<file path="src/rtl/tmboc_code_correlator.sv">
// TMBOC code correlator: wipes the local chip stream off I/Q samples and coherently
// accumulates over rx_coh_num code periods. Optional power output under TMBOC_CORR_POWER_EN.
module tmboc_code_correlator #(
   parameter int SAMPLE_WIDTH = 4,
   parameter int ACC_WIDTH    = 24,
   parameter int COH_WIDTH    = 4
) (
   input  logic                           rx_clk,
   input  logic                           rx_rst,
   input  logic                           rx_enable,
   input  logic signed [SAMPLE_WIDTH-1:0] rx_sample_i,
   input  logic signed [SAMPLE_WIDTH-1:0] rx_sample_q,
   input  logic                           rx_sample_valid,
   input  logic                           rx_loc_tmboc,
   input  logic                           rx_prn_sop,
   input  logic                           rx_prn_eop,
   input  logic [COH_WIDTH-1:0]           rx_coh_num,
   output logic signed [ACC_WIDTH-1:0]    tx_corr_i,
   output logic signed [ACC_WIDTH-1:0]    tx_corr_q,
   output logic                           tx_corr_valid,
   output logic                           tx_corr_sat,
   output logic                           tx_busy
`ifdef TMBOC_CORR_POWER_EN
   ,
   output logic [2*ACC_WIDTH:0]           tx_corr_pwr,
   output logic                           tx_pwr_valid
`endif
);

   localparam logic [1:0] ST_IDLE  = 2'd0;
   localparam logic [1:0] ST_ACCUM = 2'd1;
   localparam logic [1:0] ST_DUMP  = 2'd2;

   localparam logic [ACC_WIDTH-1:0] ACC_ZERO = '0;
   localparam logic [ACC_WIDTH-1:0] ACC_MAX  = {1'b0, {(ACC_WIDTH-1){1'b1}}};
   localparam logic [ACC_WIDTH-1:0] ACC_MIN  = {1'b1, {(ACC_WIDTH-1){1'b0}}};

   logic [1:0]           state;
   logic [ACC_WIDTH-1:0] acc_i;
   logic [ACC_WIDTH-1:0] acc_q;
   logic [COH_WIDTH-1:0] period_cnt;
   logic                 sat_flag;

   logic [ACC_WIDTH-1:0] ext_i;
   logic [ACC_WIDTH-1:0] ext_q;
   logic [ACC_WIDTH-1:0] prod_i;
   logic [ACC_WIDTH-1:0] prod_q;
   logic [ACC_WIDTH:0]   nxt_i;
   logic [ACC_WIDTH:0]   nxt_q;
   logic                 add_sat;
   logic [COH_WIDTH-1:0] coh_term;
   logic                 at_term;
   logic                 first_term;
   logic                 start_sample;

   // Returns {clamped, value}; overflow shows as disagreement of the two top sum bits.
   function automatic logic [ACC_WIDTH:0] sat_add(input logic [ACC_WIDTH-1:0] a,
                                                  input logic [ACC_WIDTH-1:0] b);
      logic [ACC_WIDTH:0] s;
      s = {a[ACC_WIDTH-1], a} + {b[ACC_WIDTH-1], b};
      if (s[ACC_WIDTH] != s[ACC_WIDTH-1])
         return {1'b1, (s[ACC_WIDTH] ? ACC_MIN : ACC_MAX)};
      return {1'b0, s[ACC_WIDTH-1:0]};
   endfunction

   assign ext_i  = {{(ACC_WIDTH-SAMPLE_WIDTH){rx_sample_i[SAMPLE_WIDTH-1]}}, rx_sample_i};
   assign ext_q  = {{(ACC_WIDTH-SAMPLE_WIDTH){rx_sample_q[SAMPLE_WIDTH-1]}}, rx_sample_q};
   assign prod_i = rx_loc_tmboc ? (ACC_ZERO - ext_i) : ext_i;
   assign prod_q = rx_loc_tmboc ? (ACC_ZERO - ext_q) : ext_q;
   assign nxt_i  = sat_add(acc_i, prod_i);
   assign nxt_q  = sat_add(acc_q, prod_q);
   assign add_sat = nxt_i[ACC_WIDTH] | nxt_q[ACC_WIDTH];

   // A coherent count of zero behaves as a single period.
   assign coh_term   = (rx_coh_num == '0) ? '0 : rx_coh_num - COH_WIDTH'(1);
   assign at_term    = (period_cnt == coh_term);
   assign first_term = (coh_term == '0);

   assign start_sample = rx_enable && rx_sample_valid &&
                         (((state == ST_IDLE) && rx_prn_sop) || (state == ST_DUMP));

   assign tx_corr_valid = (state == ST_DUMP);
   assign tx_busy       = (state != ST_IDLE);

   always_ff @(posedge rx_clk or negedge rx_rst) begin
      if (!rx_rst) begin
         state       <= ST_IDLE;
         acc_i       <= '0;
         acc_q       <= '0;
         period_cnt  <= '0;
         sat_flag    <= 1'b0;
         tx_corr_i   <= '0;
         tx_corr_q   <= '0;
         tx_corr_sat <= 1'b0;
      end else if (!rx_enable && (state != ST_IDLE)) begin
         state      <= ST_IDLE;
         acc_i      <= '0;
         acc_q      <= '0;
         period_cnt <= '0;
         sat_flag   <= 1'b0;
      end else if (start_sample) begin
         // The product alone can never clamp, so the new interval starts unsaturated.
         acc_i      <= prod_i;
         acc_q      <= prod_q;
         period_cnt <= '0;
         sat_flag   <= 1'b0;
         state      <= ST_ACCUM;
         if (rx_prn_eop) begin
            if (first_term) begin
               tx_corr_i   <= prod_i;
               tx_corr_q   <= prod_q;
               tx_corr_sat <= 1'b0;
               state       <= ST_DUMP;
            end else begin
               period_cnt <= COH_WIDTH'(1);
            end
         end
      end else if ((state == ST_ACCUM) && rx_sample_valid) begin
         acc_i    <= nxt_i[ACC_WIDTH-1:0];
         acc_q    <= nxt_q[ACC_WIDTH-1:0];
         sat_flag <= sat_flag | add_sat;
         if (rx_prn_eop) begin
            if (at_term) begin
               tx_corr_i   <= nxt_i[ACC_WIDTH-1:0];
               tx_corr_q   <= nxt_q[ACC_WIDTH-1:0];
               tx_corr_sat <= sat_flag | add_sat;
               state       <= ST_DUMP;
            end else begin
               period_cnt <= period_cnt + COH_WIDTH'(1);
            end
         end
      end else if (state == ST_DUMP) begin
         acc_i      <= '0;
         acc_q      <= '0;
         period_cnt <= '0;
         sat_flag   <= 1'b0;
         state      <= ST_ACCUM;
      end
   end

`ifdef TMBOC_CORR_POWER_EN
   localparam int PW = 2 * ACC_WIDTH;

   logic [PW-1:0] sq_i;
   logic [PW-1:0] sq_q;
   logic          pwr_v1;

   // Squares latch the dumped result, then the sum lands one cycle later.
   always_ff @(posedge rx_clk or negedge rx_rst) begin
      if (!rx_rst) begin
         sq_i         <= '0;
         sq_q         <= '0;
         pwr_v1       <= 1'b0;
         tx_corr_pwr  <= '0;
         tx_pwr_valid <= 1'b0;
      end else begin
         pwr_v1       <= tx_corr_valid;
         tx_pwr_valid <= pwr_v1;
         if (tx_corr_valid) begin
            sq_i <= PW'(tx_corr_i) * PW'(tx_corr_i);
            sq_q <= PW'(tx_corr_q) * PW'(tx_corr_q);
         end
         if (pwr_v1)
            tx_corr_pwr <= {1'b0, sq_i} + {1'b0, sq_q};
      end
   end
`endif

endmodule

</file>
<file path="config.mk">
export PLATFORM = ihp-sg13g2
export DESIGN_NAME = tmboc_code_correlator
export DESIGN_NICKNAME = d
export VERILOG_FILES = /design/src/rtl/tmboc_code_correlator.sv
export SDC_FILE = /design/constraint.sdc
export NUM_CORES = 1
export LEC_CHECK = 0
export BUFFER_PORTS_ARGS = -buffer_cell sg13g2_buf_4
export CAP_MARGIN = 30
export CELL_PAD_IN_SITES_DETAIL_PLACEMENT = 0
export CELL_PAD_IN_SITES_GLOBAL_PLACEMENT = 1
export CORE_MARGIN = 25
export CORE_UTILIZATION = 35
export DETAILED_ROUTE_END_ITERATION = 10
export PLACE_DENSITY = 0.71
export SLEW_MARGIN = 20
export SYNTH_ARGS = -nofsm -noshare
export SYNTH_HDL_FRONTEND = slang
export SYNTH_SLANG_ARGS = --single-unit
export TNS_END_PERCENT = 1
</file>
<file path="constraint.sdc">
create_clock -name rx_clk -period 1.6 [get_ports rx_clk]
set_input_delay 0.16 -clock rx_clk [delete_from_list [all_inputs] [get_ports rx_clk]]
set_output_delay 0.16 -clock rx_clk [all_outputs]
set_load 0.1 [all_outputs]
</file>
# ---- Yosys cells after proc, flatten, opt, wreduce, memory -nomap -nowiden
# Index checks and enable logic that the tools add are counted.
dict set report totals {
  ff_bits 104
  wordCells 101
}
dict set report classes {
  n_addsub 6
  mux 56
  bitwise_logic 3
  eq_ne 11
  n_reduce_logical 17
}
# operator n
set op_table {}
lappend op_table {{$mux 24} 23}
lappend op_table {{$mux 25} 4}
lappend op_table {{$add 24x24->25} 2}
lappend op_table {{$mux 4} 7}
lappend op_table {{$mux 2} 8}
lappend op_table {{$mux 1} 14}
lappend op_table {{$ne 4x4->1 const B} 3}
lappend op_table {{$sub 1x4->5 const A} 2}
lappend op_table {{$logic_not 4->1} 2}
lappend op_table {{$ne 2x2->1 const B} 3}
lappend op_table {{$reduce_and 3->1} 2}
lappend op_table {{$reduce_and 6->1} 1}
lappend op_table {{$reduce_bool 2->1} 3}
lappend op_table {{$logic_and 1x1->1} 5}
lappend op_table {{$add 4x1->4 const B} 1}
lappend op_table {{$eq 4x4->1} 1}
lappend op_table {{$reduce_bool 4->1} 1}
lappend op_table {{$sub 4x1->4 const B} 1}
lappend op_table {{$eq 2x1->1 const B} 1}
lappend op_table {{$eq 2x2->1 const B} 1}
lappend op_table {{$logic_not 2->1} 1}
lappend op_table {{$ne 1x1->1} 2}
lappend op_table {{$or 1x1->1} 2}
lappend op_table {{$logic_not 1->1} 1}
lappend op_table {{2 further kinds} 2}

# ---- Longest topological paths before layout
# Gate-level depths: netlist of run 1.
dict set report depth {
  word_depth 12
  depth_mapped 14
  mapped_depth_nobuf 8
}

# ---- Least setup slack after synthesis of run 1
# No wires, ideal clock.
dict set report synth_timing {
  path_kind {register -> register}
  from {register state[1]}
  to {register acc_i[23]}
  t_required_ns 1.478
  path_stages_with_launch 8
  period_less_slack_ns 1.753
  arrival_time_ns 1.631
  setup_time_ns 0.122
  slack_ns -0.153
  n_path_buf 2
  cell_sequence {dfrbpq_1 nor2b_1 nor2_1 and2_1 buf_1 buf_2 a221oi_1 nand2_1}
}
dict set report synth_via {
  elab_cells_between_ends 13
  cone_classes {2 x eq/ne; 3 x mux; 8 x reduce/logical}
}
# item line_no
set synth_lines {}
lappend synth_lines {{start, declared} 38} ;# logic [1:0] state;
lappend synth_lines {{start signal, assigned} 87} ;# state <= ST_IDLE;
lappend synth_lines {{start signal, assigned} 96} ;# state <= ST_IDLE;
lappend synth_lines {{start signal, assigned} 107} ;# state <= ST_ACCUM;
lappend synth_lines {{$eq 2x2->1 *} --}
lappend synth_lines {{named net tx_corr_valid} 20} ;# output logic tx_corr_valid,
lappend synth_lines {{$logic_or 1x1->1} 80} ;# (((state == ST_IDLE) && rx_prn_sop) || (state == ST_DUMP));
lappend synth_lines {{$logic_and 1x1->1} 79} ;# assign start_sample = rx_enable && rx_sample_valid &&
lappend synth_lines {{$mux 24} 101} ;# end else if (start_sample) begin
lappend synth_lines {{$mux 24} 95} ;# end else if (!rx_enable && (state != ST_IDLE)) begin
lappend synth_lines {{end signal, assigned} 103} ;# acc_i <= prod_i;
lappend synth_lines {{end signal, assigned} 119} ;# acc_i <= nxt_i[ACC_WIDTH-1:0];
lappend synth_lines {{end, declared} 39} ;# logic [ACC_WIDTH-1:0] acc_i;
# The timed path passes the listed nets; every way through them passes the cells marked *.
# A chain may end at the register's enable or synchronous reset.

# ---- Worst setup path in the final report of run 1
dict set report layout_timing {
  from {register acc_q[8]}
  to {register tx_corr_q[12]}
}
dict set report layout_via {
  elab_chain_len 8
  elab_cells_between_ends 10
  cone_classes {1 x add/sub; 1 x eq/ne; 8 x mux}
}
# item line_no
set layout_rtl {}
lappend layout_rtl {{start, declared} 40} ;# logic [ACC_WIDTH-1:0] acc_q;
lappend layout_rtl {{start signal, assigned} 104} ;# acc_q <= prod_q;
lappend layout_rtl {{start signal, assigned} 120} ;# acc_q <= nxt_q[ACC_WIDTH-1:0];
lappend layout_rtl {{$add 24x24->25 *} 60} ;# s = {a[ACC_WIDTH-1], a} + {b[ACC_WIDTH-1], b};
lappend layout_rtl {{$mux 24 / $ne 1x1->1 (equally long branches)} {62, 61}}
lappend layout_rtl {{$mux 25 / $mux 1 (equally long branches)} 61} ;# if (s[ACC_WIDTH] != s[ACC_WIDTH-1])
lappend layout_rtl {{$mux 25 *} 63} ;# return {1'b0, s[ACC_WIDTH-1:0]};
lappend layout_rtl {{$mux 24 *} 123} ;# if (at_term) begin
lappend layout_rtl {{$mux 24 *} 122} ;# if (rx_prn_eop) begin
lappend layout_rtl {{$mux 24 *} 118} ;# end else if ((state == ST_ACCUM) && rx_sample_valid) begin
lappend layout_rtl {{$mux 24 *} 101}
lappend layout_rtl {{end signal, assigned} 111} ;# tx_corr_q <= prod_q;
lappend layout_rtl {{end signal, assigned} 125} ;# tx_corr_q <= nxt_q[ACC_WIDTH-1:0];
lappend layout_rtl {{end, declared} 19} ;# output logic signed [ACC_WIDTH-1:0] tx_corr_q,
# Mark *: on every way between the ends. The rest lies on a longest branch, timed or not. The select of a mux whose other input is x is not followed.

==> flow_summary.yaml, run 1 <==
placement:
  gp_congestion: 0.494
  port_buffers: 69
  dp_hpwl_um: 29200
  place_ws_ns: -0.282
  postPlaceCellArea_mm2: 0.0166
  place_inst: 1246
global_route:
  grt_usage: 0.0760
  antenna_found_initial: 0
  grt_max_degree: 17
  grt-ovfl-total: 0
  first_global_vias: 8200
  grt_pass1_wl_um: 56000
synthesis:
  synthFlopType: "dfrbpq_1"
  synth.most_common_cell: "dfrbpq_1"
  synthesis.nets: 992
  ys_top_cells_by_area: "dfrbpq_1, o21ai_1, a21oi_1, xnor2_1, nor2_1"
  postSynthAreaPerCell_um2: 14.6
  yosysWarnings: 1
  syn_area_mm2: 0.0142
  ys_types: 38
  ys_ff_latch: 104
  synth.largest_area_cell: "dfrbpq_1"
  synth_cells: 973
  seq_area_frac_synth: 0.360
  yosys.area.top_type_share: 0.360
  ys_top_cells_by_count: "dfrbpq_1, o21ai_1, a21oi_1, nor2_1, nand2_1"
worst_setup_path:
  cp_slowest_stage_delay_ns: 0.23
  timing.rr.start: "acc_q[8]"
  arrival_ns: 1.84
  cp_num_buf_inv: 3
  end_kind: "flop"
  critPathLaunchType: "flop"
  rr_worst_depth: 11
  cp_cell_sequence: "and2_1 -> and4_2 -> and3_1 -> and4_1 -> nand3_1 -> buf_4 -> nor3_2 -> buf_8 -> buf_8 -> a221oi_1 -> o21ai_1"
  crit_path_start: "acc_q[8]"
  path_delay_family: "simple AND/OR/NAND/NOR gates"
  slowest_stage: "and4_2"
  cpMostUsedCell: "buf_8"
  crit_type: "reg -> reg"
  path_max_fanout: 8
  critPathRequiredTime_ns: 1.77
  path_depth: 11
drt:
  wl_metal4_um: 1380
  wirelength_metal2_um: 18000
  detail_route.wl_per_cell_um: 28.2
  post_drt_via_cell_ratio: 6.36
  wirelength_um: 36400
  drcViolationCount: 0
  ant_nets: 0
  drt_pre_antenna_iters: 5
  wl_metal3_um: 17000
  drt_iter0_drc: 592
  vias: 8216
cells_and_area:
  stdcell_area_mm2: 0.0178
  nFillCells: 2428
  drive_above_1_share: 0.186
  diodes: 0
  instances_no_fill: 1291
  area_growth_syn_to_layout_pct: 25.8
  layout.nets: 1304
sta:
  drv_slew: 0
  hold_viol_final: 0
  fin_crit_sh: 1.04
  worstMarginPinSlew_ns: 0.283
  worst_slack_ns: -0.0628
  fmaxAchievable_ghz: 0.601
  relSlewSlack: 0.887
  clock-skew-final_ns: 0.0179
  rsz0062_at_grt: "yes"
  setup_viol: 46
  fin_crit_ns: 1.66
  whs_ns: 0.0716
  drv_fanout: 1
floorplan:
  io_pins: 70
  dieArea_mm2: 0.0631
  start_util: 0.359
  core_area_mm2: 0.0394
  die_h_um: 251
  die_x_um: 251
  rows: 52
  taps: 0
clock_tree:
  clk_pin_slew_ns: 0.03
  worstSkewPairLatency_ns: 0.31
  cts_max_path_buffers: 2
  cts_tree: "built"
  cts_sinks: 104
  cts_buffers: 17
  cts_root_buf: "buf_8"
  htreeDepth: 4
run_status:
  status: "complete, but fails checks"
  violations: "max-fanout violations, negative setup slack"
worst_hold_path:
  min_path_type: "in -> async"
flow_run:
  drv_cap: 0
power_and_ir_drop:
  powerDensity_mw_per_mm2: 913
  vdd_drop_max_mv: 33.7
  p_leak_nw: 1460
-- worst paths after layout --
| kind | endpoint | slack [ns] |
|---|---|---|
| worst min register to register | tx_corr_q[3] | 0.29 |
| worst min-delay path | tx_corr_q[17] | 0.07 |
| min in group rx_clk | period_cnt[0] | 0.17 |
| worst max register to register | tx_corr_q[12] | -0.06 |
| worst max-delay path | tx_corr_q[12] | -0.06 |
| max in group asynchronous | period_cnt[0] | 1.01 |
-- sequential cells by signal (all words and copies together) (netlist names) --
register	flops
acc_i	24
state	2
tx_corr_q	24
period_cnt	4
tx_corr_i	24
tx_corr_sat	1
sat_flag	1
acc_q	24
-- layout make-up --
cell class,count,area [um2],share of cell area
Inverter,31,169,0.00947
Sequential cell,104,5100,0.286
Clock buffer,17,749,0.0421
Multi-Input combinational cell,720,7660,0.430
Timing Repair Buffer,411,4090,0.229
Clock inverter,8,43.5,0.00244
-- what timing repair did --
action | 4_1_cts | 5_1_grt
setup endpoints to repair | 82 | 98
hold buffers | 0 | 0
resized for setup | 16 | 37
pin swaps | 14 | 30
setup buffers | 9 | 11
gates cloned | 0 | 0
endpoints found under the hold margin | 0 | 0
-- cell usage in the layout, fill, tap and decap left out, types with 17 or more instances in the layout --
cell | synthesis | final
and3_1 | 19 | 18
o21ai_1 | 103 | 103
a22oi_1 | 34 | 34
nor2_1 | 66 | 63
nor3_1 | 32 | 28
buf_2 | 41 | 54
nand2_1 | 54 | 51
xor2_1 | 20 | 20
nand4_1 | 17 | 17
inv_1 | 31 | 39
buf_1 | 46 | 246
a21oi_1 | 77 | 73
buf_4 | 15 | 89
a21oi_2 | 15 | 19
and2_1 | 28 | 28
xnor2_1 | 35 | 35
buf_8 | 13 | 23
dfrbpq_1 | 104 | 100
nand3_1 | 49 | 49
a221oi_1 | 30 | 30
-- metrics by stage --
step | total power, mW | util | setup TNS, ns
floorplan | 11.2 | - | -2.27
global placement | 13.7 | 0.421 | -15.15
detailed placement | 13.8 | 0.421 | -16.73
CTS | 16.2 | 0.445 | -0.258
global route | 17.2 | 0.452 | -8.95
finish | 16.3 | 0.452 | -1.60
-- cell families after synthesis --
family / Yosys count / share of synthesized area
xor gates and xnor gates: 55 / 0.0564
buffers and inverters: 149 / 0.108
AOI/OAI and AO/OA: 276 / 0.203
and+or+nand+nor: 374 / 0.252
DFF: 104 / 0.360
muxes: 15 / 0.0206
-- report_power, final --
part           internal, mW  switching, mW  total, mW
Sequential             5.01          0.542       5.55
Clock                  1.51          0.821       2.34
Combinational          3.09           5.28       8.37
-- layer usage --
metal	GRT usage	vias to the layer above	part of all wire
Metal5	0	-	0.00091
Metal4	0.000345	8	0.038
Metal3	0.128	238	0.47
Metal2	0.181	3805	0.50
Metal1	-	4165	-
No activity file was read; power rests on OpenSTA's default activity.
==> run 2: changes to the inputs <==
==> constraint.sdc (replaced) <==
create_clock -name rx_clk -period 1.6 [get_ports rx_clk]
set_input_delay 0.32 -clock rx_clk [delete_from_list [all_inputs] [get_ports rx_clk]]
set_output_delay 0.32 -clock rx_clk [all_outputs]
set_load 0.1 [all_outputs]
==> run 2 against run 1 <==
Compared with the run above: the flow still finishes with violations (max-fanout violations, negative setup slack); utilization grew 0.13 points; register-to-register slack lost 0.07 ns; count of clock-buffer cells in the layout is the same; combinational power grew 0.7%; first-iteration DRC count shrank 19%; maximum frequency shrank 4.6%; global-route usage shrank 0.10 points; die area is the same; critical endpoint is now tx_corr_i[17]; highest routed layer is now Metal4.
==> flow_summary.yaml, run 2 (same netlist as run 1, synthesis figures left out) <==
floorplan:
  rows: 52
  taps: 0
  die_h_um: 251
  die_x_um: 251
  core_area_mm2: 0.0394
  start_util: 0.359
  dieArea_mm2: 0.0631
  io_pins: 70
clock_tree:
  cts_hold_buf: 0
  clk_pin_slew_ns: 0.03
  worstSkewPairLatency_ns: 0.30
  cts_max_path_buffers: 2
  cts_buffers: 17
  cts_root_buf: "buf_8"
  htreeDepth: 4
  cts_sinks: 104
  cts_tree: "built"
worst_setup_path:
  path_max_fanout: 8
  crit_type: "in -> reg"
  timing.rr.start: "acc_i[7]"
  rr_endpoint: "tx_corr_i[17]"
  critPathRequiredTime_ns: 1.78
  arrival_ns: 1.92
  rr_worst_depth: 12
  ff2ff_setup_slack_ns: -0.13
  critPathLaunchType: "primary input"
  end_kind: "flop"
sta:
  clock-skew-final_ns: 0.0105
  fin_crit_sh: 1.09
  fmaxAchievable_ghz: 0.574
  drv_slew: 0
  fin_crit_ns: 1.74
  worst_slack_ns: -0.142
  hold_viol_final: 0
  setup_viol: 76
  rsz0062_at_grt: "yes"
  drv_fanout: 1
  relSlewSlack: 0.888
  worstMarginPinSlew_ns: 0.282
global_route:
  grt_usage: 0.0750
  first_global_vias: 8133
  antenna_found_initial: 0
  grt-ovfl-total: 0
  grt_max_degree: 17
  grt_pass1_wl_um: 55200
cells_and_area:
  layout_commonest_cell: "buf_1"
  area_growth_syn_to_layout_pct: 26.1
  diodes: 0
  most-common-layout-cells: "buf_1, o21ai_1, dfrbpq_1"
  layout.nets: 1293
  instances_no_fill: 1280
  drive_above_1_share: 0.198
  final_util: 0.453
flow_run:
  drv_cap: 0
drt:
  wirelength_um: 35700
  wl_metal3_um: 15400
  drt_iter0_drc: 477
  vias: 8120
  ant_nets: 0
  wl_metal4_um: 1420
  detail_route.wl_per_cell_um: 27.9
  drcViolationCount: 0
  drt_pre_antenna_iters: 5
  wirelength_metal2_um: 18900
  post_drt_via_cell_ratio: 6.34
placement:
  port_buffers: 69
  dp_hpwl_um: 28800
  place_inst: 1243
  gp_congestion: 0.483
power_and_ir_drop:
  netSwitchingFraction: 0.407
  power_frac_comb: 0.517
  p_leak_nw: 1450
  p_seq_frac: 0.340
  p_int_mw: 9.68
  powerDensity_mw_per_mm2: 913
  vdd_drop_max_mv: 18.6
  power_frac_clock: 0.143
  power_switching_mw: 6.63
worst_hold_path:
  min_path_type: "in -> async"
run_status:
  status: "complete, but fails checks"
  violations: "max-fanout violations, negative setup slack"
-- run 2: changes by cell type in the layout (fill, tap and decap cells not counted), sizes merged --
cell,delta
buf,-11
-- run 2: worst max-delay path by stage --
stage              startpoint             to
5_1_grt              acc_i[7]      acc_i[19]
3_3_place_gp     rx_loc_tmboc       sat_flag
3_5_place_dp     rx_loc_tmboc    tx_corr_sat
2_1_floorplan  rx_sample_i[1]  tx_corr_i[13]
6_report         rx_loc_tmboc  tx_corr_i[17]
4_1_cts             acc_q[14]  tx_corr_q[16]
-- run 2: timing repair --
action                     CTS  global route
pin swaps                   15            28
gates resized for setup     24            38
setup buffers                6             6
cloned                       0             0
setup endpoints to repair   87            99
-- run 2: stage by stage --
stage	hold WS (ns)	power, mW	area [um2]	setup WS, ns	TNS [ns]
2_1_floorplan	0.263	11.2	14200	-0.177	-12.06
3_3_place_gp	0.277	13.7	16600	-0.488	-32.51
3_5_place_dp	0.281	13.8	16600	-0.517	-36.51
4_1_cts	0.223	16.2	17600	-0.0763	-2.26
5_1_grt	0.218	17.2	17900	-0.219	-13.22
6_report	0.243	16.3	17900	-0.142	-4.28
-- run 2: power groups by stage --
stage	Clock [mW]	Combinational (mW)	Sequential (mW)
after floorplan	0	4.06	7.16
after global placement	0	8.14	5.58
after detailed placement	0	8.19	5.58
after CTS	2.37	8.28	5.55
after global routing	2.46	9.06	5.65
final	2.33	8.43	5.55
-- run 2: critical path: stages --
cell and delay (ns):
buf_4 0.09, buf_16 0.08, nor2b_2 0.12, a21oi_2 0.12
or3_1 0.19, a221oi_1 0.16, buf_2 0.14, buf_1 0.10
buf_8 0.09, nand2_2 0.08, buf_1 0.09, a22oi_1 0.09
xor2_1 0.16, o21ai_1 0.09
-- run 2: routing by layer --
metal,vias to the layer above,share of wire,track usage
Metal5,-,0,0
Metal1,4134,-,-
Metal2,3772,0.53,0.188
Metal4,0,0.040,0.00165
Metal3,214,0.43,0.118
-- run 2: final cells by class --
cell class / count / area [um2]
clock buffer: 17 / 749
timing repair buffer: 400 / 4110
clock inverter: 8 / 43.5
multi-input combinational: 720 / 7690
inverter: 31 / 169
fill: 2468 / 21600
sequential: 104 / 5100
==> run 3: changes to the inputs <==
- PLACE_DENSITY: 0.71 -> 0.68
- clock period: 1.6 -> 2.1 ns (I/O delays scaled with it)
==> run 3 against run 2 <==
Compared with the run above: the flow finishes with violations (max-fanout violations); setup slack improved by 0.35 ns; via count down 7.8%; critical path depth down 4; utilization fell by 4.4 points; count of clock-buffer cells in the layout unchanged; final area shrank 9.7%; sequential cell count stayed put; non-clock buffer count down 158; cell count is 12% lower; sequential share of layout area increased by 3.1 points; largest cell class unchanged; highest routed layer unchanged.
==> flow_summary.yaml, run 3 (same netlist as run 1, synthesis figures left out) <==
drt:
  post_drt_via_cell_ratio: 6.67
  drt_pre_antenna_iters: 4
  ant_nets: 0
  wirelength_um: 34200
  drcViolationCount: 0
  detail_route.wl_per_cell_um: 30.5
  vias: 7489
  drt_iter0_drc: 375
clock_tree:
  htreeDepth: 4
  cts_root_buf: "buf_8"
  cts_tree: "built"
  cts_sinks: 104
  cts_buffers: 17
  cts_resized: 0
  cts_hold_buf: 0
  cts_setup_buffers: 0
  worstSkewPairLatency_ns: 0.30
  cts_max_path_buffers: 2
  clk_pin_slew_ns: 0.03
sta:
  fmaxAchievable_ghz: 0.528
  hold_viol_final: 0
  drv_fanout: 1
  setup-tns-final_ns: 0
  fin_crit_sh: 0.903
  clock-skew-final_ns: 0.00701
  relSlewSlack: 0.849
  rsz0062_at_grt: "no"
  fin_crit_ns: 1.90
  worstMarginPinSlew_ns: 0.378
  worst_slack_ns: 0.204
  setup_viol: 0
  drv_slew: 0
cells_and_area:
  layout_commonest_cell: "buf_1"
  instances_no_fill: 1122
  diodes: 0
  final_util: 0.409
  drive_above_1_share: 0.144
  layout.nets: 1135
  nFillCells: 2511
  most-common-layout-cells: "buf_1, dfrbpq_1, o21ai_1"
  area_growth_syn_to_layout_pct: 13.9
power_and_ir_drop:
  p_seq_frac: 0.369
  p_leak_nw: 1540
  powerDensity_mw_per_mm2: 731
  power_frac_clock: 0.150
  power_frac_comb: 0.481
  vdd_drop_max_mv: 19.1
  p_int_mw: 6.92
  netSwitchingFraction: 0.412
  power_switching_mw: 4.86
worst_setup_path:
  arrival_ns: 2.05
  path_max_fanout: 6
  critPathLaunchType: "flop"
  cp_num_buf_inv: 2
  cp_cell_sequence: "and4_1 -> and3_1 -> and3_1 -> and4_1 -> nand3_1 -> buf_4 -> nor2_1 -> buf_2 -> a21oi_1 -> o21ai_1"
  crit_type: "reg -> reg"
  slowest_stage: "dfrbpq_1"
  end_kind: "flop"
  critPathRequiredTime_ns: 2.25
  cp_slowest_stage_delay_ns: 0.26
  path_delay_family: "simple AND/OR/NAND/NOR gates"
global_route:
  antenna_found_initial: 0
  grt_pass1_wl_um: 52400
  grt_usage: 0.0720
  grt_max_degree: 17
  first_global_vias: 7479
  grt-ovfl-total: 0
floorplan:
  rows: 52
  start_util: 0.359
  die_x_um: 251
  dieArea_mm2: 0.0631
  die_h_um: 251
  io_pins: 70
  core_area_mm2: 0.0394
  taps: 0
placement:
  port_buffers: 69
  dp_hpwl_um: 27400
  place_ws_ns: -0.0302
  gp_congestion: 0.501
  place_inst: 1097
worst_hold_path:
  min_path_type: "reg -> reg"
run_status:
  violations: "max-fanout violations"
  status: "complete, but fails checks"
flow_run:
  drv_cap: 0
run 3: final cells by class:
type	instances	area, um2	share of cell area
clock inverters	8	43.5	0.00270
multi-input cells	720	7530	0.467
clock buffers	17	749	0.0465
inverters	31	169	0.0105
flip-flops and latches	104	5090	0.316
repair buffers	242	2540	0.157
run 3: per-layer routing:
layer	GRT usage	wire length (um)	vias up	part of all wire
Metal5	0	0	-	0
Metal4	0.000345	1080	0	0.031
Metal2	0.176	17600	3489	0.51
Metal1	-	-	3817	-
Metal3	0.117	15600	183	0.45
run 3: final timing paths:
kind	slack, ns	to	cells after the start	start
worst min-delay path	0.28	tx_corr_sat	2	tx_corr_sat
worst max register to register	0.20	acc_q[4]	10	acc_q[13]
worst min register to register	0.28	tx_corr_sat	2	tx_corr_sat
max in group asynchronous	1.15	acc_q[23]	4	rx_rst
worst max-delay path	0.20	acc_q[4]	10	acc_q[13]
min in group asynchronous	0.32	tx_corr_i[15]	1	rx_rst
run 3: worst reg2reg max path: cells and delay by family, from the launching register on:
family / cells / stage delay, ns
flops: 1 / 0.26
compound gates: 2 / 0.25
buf+inv: 2 / 0.28
simple gates: 6 / 0.96
run 3: power by group through the flow:
stage	sequential (mW)	combinational (mW)	clock [mW]
3_3_place_gp	4.37	5.64	0
2_1_floorplan	5.45	3.09	0
4_1_cts	4.35	5.67	1.80
5_1_grt	4.43	6.09	1.88
3_5_place_dp	4.37	5.66	0
6_report	4.34	5.67	1.77
run 3: stage by stage:
stage	total power [mW]	hold WS [ns]	cell area (um2)
finish	11.8	0.284	16100
global route	12.4	0.294	16100
CTS	11.8	0.290	16100
detailed placement	10.0	0.280	15300
global placement	10.0	0.276	15300
floorplan	8.54	0.263	14200
